$ cat src/rtl/gb_instr_driver.sv
// Program-buffer sequencer that plays {instruction, data} beats into the gbprocessor and
// snapshots its register probe after each beat. Define GB_DRIVER_LOOP_EN to add loop_i.
module gb_instr_driver #(
    parameter int DEPTH = 16,
    parameter int AW    = 4
) (
    input  logic          clock_i,
    input  logic          reset_i,
    input  logic          prog_we_i,
    input  logic [AW-1:0] prog_addr_i,
    input  logic [7:0]    prog_instr_i,
    input  logic [7:0]    prog_data_i,
    input  logic          start_i,
    input  logic [AW:0]   length_i,
    input  logic          pause_i,
`ifdef GB_DRIVER_LOOP_EN
    input  logic          loop_i,
`endif
    input  logic [63:0]   probe_i,
    output logic [7:0]    instruction_o,
    output logic [7:0]    data_o,
    output logic          valid_o,
    output logic          busy_o,
    output logic          done_o,
    output logic [AW:0]   issue_count_o,
    output logic [63:0]   probe_snapshot_o
);

    typedef enum logic [1:0] {IDLE, RUN, DRAIN, FIN} state_t;

    localparam logic [AW:0] DEPTH_L = DEPTH[AW:0];

    logic [15:0]  prog_mem_q [DEPTH];

    state_t       state_q, state_d;
    logic [AW-1:0] ptr_q, ptr_d;
    logic [AW:0]  len_q, len_d;
    logic [7:0]   instr_q, instr_d;
    logic [7:0]   data_q, data_d;
    logic         valid_q, valid_d;
    logic         valid_dly_q;
    logic         busy_q, busy_d;
    logic         done_q, done_d;
    logic [AW:0]  count_q, count_d;
    logic         drain_q, drain_d;
    logic [63:0]  snap_q;

    logic [AW:0]  len_clamped;
    logic         last_beat;

    assign len_clamped = (length_i > DEPTH_L) ? DEPTH_L : length_i;
    assign last_beat   = ({1'b0, ptr_q} == (len_q - 1'b1));

    // Buffer is not reset; writes only land while idle.
    always_ff @(posedge clock_i) begin
        if (prog_we_i && state_q == IDLE) begin
            prog_mem_q[prog_addr_i] <= {prog_instr_i, prog_data_i};
        end
    end

    always_comb begin
        state_d = state_q;
        ptr_d   = ptr_q;
        len_d   = len_q;
        instr_d = instr_q;
        data_d  = data_q;
        valid_d = 1'b0;
        busy_d  = busy_q;
        done_d  = 1'b0;
        count_d = count_q;
        drain_d = drain_q;
        case (state_q)
            IDLE: begin
                if (start_i) begin
                    len_d   = len_clamped;
                    ptr_d   = '0;
                    count_d = '0;
                    if (len_clamped != '0) begin
                        state_d = RUN;
                        busy_d  = 1'b1;
                    end else begin
                        state_d = FIN;
                    end
                end
            end
            RUN: begin
                if (!pause_i) begin
                    instr_d = prog_mem_q[ptr_q][15:8];
                    data_d  = prog_mem_q[ptr_q][7:0];
                    valid_d = 1'b1;
                    if (count_q != '1) begin
                        count_d = count_q + 1'b1;
                    end
                    if (last_beat) begin
`ifdef GB_DRIVER_LOOP_EN
                        if (loop_i) begin
                            ptr_d = '0;
                        end else begin
                            state_d = DRAIN;
                            drain_d = 1'b0;
                        end
`else
                        state_d = DRAIN;
                        drain_d = 1'b0;
`endif
                    end else begin
                        ptr_d = ptr_q + 1'b1;
                    end
                end
            end
            DRAIN: begin
                // Two quiet cycles let the last beat's snapshot land before done.
                drain_d = 1'b1;
                if (drain_q) begin
                    state_d = FIN;
                end
            end
            FIN: begin
                done_d  = 1'b1;
                busy_d  = 1'b0;
                state_d = IDLE;
            end
            default: state_d = IDLE;
        endcase
    end

    always_ff @(posedge clock_i or negedge reset_i) begin
        if (!reset_i) begin
            state_q     <= IDLE;
            ptr_q       <= '0;
            len_q       <= '0;
            instr_q     <= 8'h00;
            data_q      <= 8'h00;
            valid_q     <= 1'b0;
            valid_dly_q <= 1'b0;
            busy_q      <= 1'b0;
            done_q      <= 1'b0;
            count_q     <= '0;
            drain_q     <= 1'b0;
            snap_q      <= 64'h0;
        end else begin
            state_q     <= state_d;
            ptr_q       <= ptr_d;
            len_q       <= len_d;
            instr_q     <= instr_d;
            data_q      <= data_d;
            valid_q     <= valid_d;
            valid_dly_q <= valid_q;
            busy_q      <= busy_d;
            done_q      <= done_d;
            count_q     <= count_d;
            drain_q     <= drain_d;
            if (valid_dly_q) begin
                snap_q <= probe_i;
            end
        end
    end

    assign instruction_o    = instr_q;
    assign data_o           = data_q;
    assign valid_o          = valid_q;
    assign busy_o           = busy_q;
    assign done_o           = done_q;
    assign issue_count_o    = count_q;
    assign probe_snapshot_o = snap_q;

endmodule

$ cat config.mk
export PLATFORM = asap7
export DESIGN_NAME = gb_instr_driver
export DESIGN_NICKNAME = d
export VERILOG_FILES = /design/src/rtl/gb_instr_driver.sv
export SDC_FILE = /design/constraint.sdc
export NUM_CORES = 1
export LEC_CHECK = 0
export BUFFER_PORTS_ARGS = -buffer_cell BUFx4_ASAP7_75t_R
export CAP_MARGIN = 20
export CORE_ASPECT_RATIO = 0.6
export CORE_MARGIN = 1
export CORE_UTILIZATION = 30
export CORNER = WC
export CTS_CLUSTER_DIAMETER = 25
export DETAILED_ROUTE_END_ITERATION = 7
export HOLD_SLACK_MARGIN = 12.0
export PLACE_DENSITY_LB_ADDON = 0.12
export SYNTH_ARGS = -nofsm -noshare
export SYNTH_HDL_FRONTEND = slang
export SYNTH_SLANG_ARGS = --single-unit
$ cat constraint.sdc
# times in ps, capacitances in fF
create_clock -name clock_i -period 505 [get_ports clock_i]
set_clock_uncertainty 15 [all_clocks]
set_input_delay 101 -clock clock_i [delete_from_list [all_inputs] [get_ports clock_i]]
set_output_delay 101 -clock clock_i [all_outputs]
set_load 1 [all_outputs]
Word level (Yosys, flattened, before mapping) --
Memory sizes are Yosys's and may differ from the RTL's. A register that Yosys moved wholly into a read port is not among the register bits. Index checks and enable logic that the tools add are counted.
Cells by class: add/sub/neg operators 3, bitwise operators 1, reductions and logical operators 14, mux-type cells 26, order comparisons 1, equality and inequality tests 12
Operators with widths (number):
- $mux 5 | 4
- $mux 4 | 3
- $ne 2x2->1 const B | 6
- $reduce_and 4->1 | 3
- $mux 2 | 5
- $pmux 5 s2 | 1
- $mux 1 | 9
- $pmux 2 s4 | 1
- $pmux 4 s2 | 1
- $reduce_and 3->1 | 2
- $reduce_bool 2->1 | 3
- $add 5x1->5 const B | 1
- $eq 4x5->1 | 1
- $gt 5x5->1 const B | 1
- $ne 5x5->1 const B | 1
- $reduce_bool 5->1 | 1
- $sub 5x1->5 const B | 1
- $add 4x1->4 const B | 1
- $eq 2x2->1 const B | 2
- $pmux 1 s2 | 2
- $reduce_and 2->1 | 2
- $eq 2x1->1 const B | 1
- $logic_not 2->1 | 1
- $ne 2x1->1 const B | 1
- 3 further kinds | 3
Storage, ports and cells: memory bits (writable) 256, memories 1, bits in registers 85, input bits 94
Memory list:
- prog_mem_q | words 16, bits a word 16, read ports 1, clocked after Yosys merged registers in 1, write ports 1, RTL line 33 | logic [15:0] prog_mem_q [DEPTH];

Logic depth before layout (Yosys ltp) --
word-level depth 6, gate-level depth with buffers 9

Least setup slack after synthesis --
No wires, ideal clock.
path type register to register, start reg state_q[1], end mem prog_mem_q[0][0], arrival time 391.4 ps, path slack 70.3 ps, cell stages (with the launch flop) 9, cell sequence DFFASRHQNx1 > BUFx4f > AND3x4 > INVx1 > OR3x1 > OR3x2 > BUFx3 > NAND2x1 > OA21x2
Between the ends: cells in the longest elaborated chain, start to end 4
Ends and longest elaborated chain:
- start, declared | RTL line 35 | state_t state_q, state_d;
- start signal, assigned | RTL line 142 | state_q <= state_d;
- $logic_not 2->1 | RTL line 56 | if (prog_we_i && state_q == IDLE) begin
- $logic_and 1x1->1 | RTL line 56
- $mux 1 | RTL line 56
- $mux 1 (not written as such) | RTL line 57 | prog_mem_q[prog_addr_i] <= {prog_instr_i, prog_data_i};
- end, declared | RTL line 33
No other way between the ends.

Worst setup path in the final report --
start reg state_q[0], end mem prog_mem_q[11][6]
The elaborated chain is that of the path after synthesis.

==> metrics <==
Hold Path Depth 3; Tot GR Track Use 8.18%; CTS Sinks 357; most frequent cells in the layout DFFHQNx1 (256), AO21x1 (240), NAND2x1 (232), INVx1 (221), BUFx4 (180); CP startpoint kind register; endpoint class of the critical path register; clock tree buffer depth 3; row cnt 80; grt ovf 0; worst-path maximum fanout 26; Starting DRT DRC Count 329; share of post-route cells with drive strength above 1 35.6%; peak supply drop 0.00354 V; endpoints failing hold 0; Seq cells post-synth 357; status completed; Nets 2285; required time worst endpoint 609 ps; unrepaired setup endpoints after global routing no; CTS root buffer BUFx8; drt total wl 6370 um; Fmax 2060 MHz; H-tree levels 1; DR WL/cell 2.65 um; drt first pass iters 4; most common cell after layout, fill and taps aside DFFHQNx1; post-synthesis average cell area 0.131 um^2; Post-DRT Antenna Nets 0; Synth async-reset ratio 28.3%; Final Setup Violations 0; later-pin clock latency in the skew report 134 ps; Worst slew margin 9.15%; CTS tree built; CTS buffer count 21; hold worst-path end probe_snapshot_o[30]$_DFFE_PN0P_; Pleak 3200 nW; core box area 786 um^2; worst min-delay path category input port to register; postcts setup bufs 0; routability cong. 0.554; via/cell ratio 7.16; synth unique cells 34; Remaining DRCs 0; R2R cell count 6; CP top delay family simple AND/OR/NAND/NOR gates; first-pass GRT wire length 9310 um; WL M3 2520 um; clock transition at the registers of the reported paths 23 ps; Seq/Total Area, Yosys 47.2%; start point of the worst hold path probe_i[30]; wire length on M4 538 um; Max-cap violations 0; part of the cycle the worst path needs 96.3%; vias in the first global route 15100; die height 23.9 um; Gate Count Post-Synth 1829; Die ar. 918 um^2; largest net degree at the start of global routing 52; reg2reg setup slack 18 ps; Crit Path Class register to register; TNS Setup 0 ps; max-slew violations 0; CP bufs+invs 1; crit-path max cell delay 106 ps; R2R Path Start state_q[0]$_DFFE_PN0P_; Port Buffers 181; die width 38.5 um; dpl hpwl 4380 um; via count 17200; Reg-to-Reg End prog_mem_q[11][6]$_DFFE_PP_; initial core utilization 30.4%; CP max-delay cell DFFASRHQNx1; ys flop type DFFHQNx1; Worst Max-Slew Pin Slew 291 ps; Power Dens Cells 11500 nW/um^2; Final min period 487 ps; sum of routed wire segments on M2 3180 um; hold_ws 21.2 ps; crit path DAT 590 ps; area of the mapped netlist 239 um^2; Most Frequent Cell on Critical Path AND3x1; crit-path cells AND3x4 -> AND3x1 -> AND3x1 -> BUFx6f -> NOR2x1 -> AO21x1; Area Growth Syn to Fin 17.9%; Ant. Diodes 0; I/O pins 182; Yosys warning count 1
## worst register-to-register path, stage delays in order, from the launching register on
cell,delay [ps]
DFFASRHQNx1,106
AND3x4,62
AND3x1,85
AND3x1,70
BUFx6f,56
NOR2x1,41
AO21x1,35
## repair_timing
item,in CTS,in global routing
hold buffers,98,18
hold endpoints to repair,90,18
resized for setup,0,0
## layout make-up
cell class                 count  area [um^2]
clock buffer                  30         7.77
tie                          101         4.42
inverter                     222         9.75
clock inverter                 6        0.423
timing repair buffer         381         35.7
sequential                   357          113
multi-input combinational   1107          105
fill                        3761          504
tap                          201         5.86
## how the worst max path moves through the flow
stage,from,to,slack [ps],cells past startpoint
finish,state_q[0]$_DFFE_PN0P_,prog_mem_q[11][6]$_DFFE_PP_,18,6
global route,state_q[0]$_DFFE_PN0P_,prog_mem_q[11][6]$_DFFE_PP_,1,6
CTS,state_q[0]$_DFFE_PN0P_,prog_mem_q[11][6]$_DFFE_PP_,22,6
detailed placement,prog_we_i,prog_mem_q[11][8]$_DFFE_PP_,20,7
global placement,prog_we_i,prog_mem_q[11][6]$_DFFE_PP_,19,7
floorplan,state_q[1]$_DFFE_PN0P_,prog_mem_q[0][0]$_DFFE_PP_,70,8
## where the power goes
group | switching, mW | internal (mW) | total [mW]
Combinational | 0.607 | 0.810 | 1.42
Clock | 0.234 | 0.255 | 0.489
Sequential | 0.168 | 1.15 | 1.32
Total | 1.01 | 2.22 | 3.23
## state kept, by name, summed over array words and instances (netlist names)
| signal | flops |
|---|---|
| drain_q | 1 |
| state_q | 2 |
| instruction_o | 8 |
| valid_dly_q | 1 |
| ptr_q | 4 |
| probe_snapshot_o | 64 |
| prog_mem_q | 256 |
| busy_o | 1 |
| len_q | 5 |
| valid_o | 1 |
| issue_count_o | 5 |
| done_o | 1 |
| data_o | 8 |
## Yosys cell counts (2+ instances only)
library cell,n,share of area [%]
NAND2x1,232,8.5
NOR2x1,117,4.3
AOI211x1,2,0.15
AO21x1,240,8.8
DFFASRHQNx1,101,16
BUFx3,18,0.66
DFFHQNx1,256,31
OR5x1,2,0.097
XNOR2x2,3,0.20
OA21x2,149,6.4
OR3x2,4,0.17
BUFx6f,5,0.30
AND2x2,93,3.4
AND4x1,22,0.94
INVx1,222,4.1
AND3x1,33,1.2
BUFx2,110,3.4
BUFx4f,9,0.44
NAND2x2,2,0.12
OR3x1,53,1.9
AO221x1,16,0.97
OA211x2,112,5.5
OAI21x1,17,0.83
## stage by stage
step | cells | setup slack [ps] | power (mW) | utilization [%] | instance area (um^2)
2_1_floorplan | 1929 | 70.3 | 2.42 | - | 244
3_3_place_gp | 2253 | 19.3 | 2.75 | 33.8 | 265
3_5_place_dp | 2253 | 19.8 | 2.76 | 33.8 | 265
4_1_cts | 2387 | 22.3 | 3.25 | 35.7 | 281
5_1_grt | 2405 | 1.22 | 3.36 | 35.9 | 282
6_report | 2405 | 18.5 | 3.23 | 35.9 | 282
## metal layers
metal | vias up | share of wire, % | GRT usage (%)
M7 | - | 0 | 0
M6 | 0 | 0 | 0
M5 | 0 | 2.1 | 1.06
M4 | 115 | 8.4 | 2.45
M3 | 766 | 40 | 13.7
M2 | 9761 | 50 | 23.0
M1 | 6586 | - | -
## logic make-up after synthesis
family / Yosys count / synth area share, %
simple gates: 564 / 21.0
compound gates: 538 / 22.6
buf+inv: 364 / 8.81
flops: 357 / 47.2
xor+xnor: 5 / 0.341
other cells: 1 / 0.0183
No activity file was read; power rests on OpenSTA's default activity.
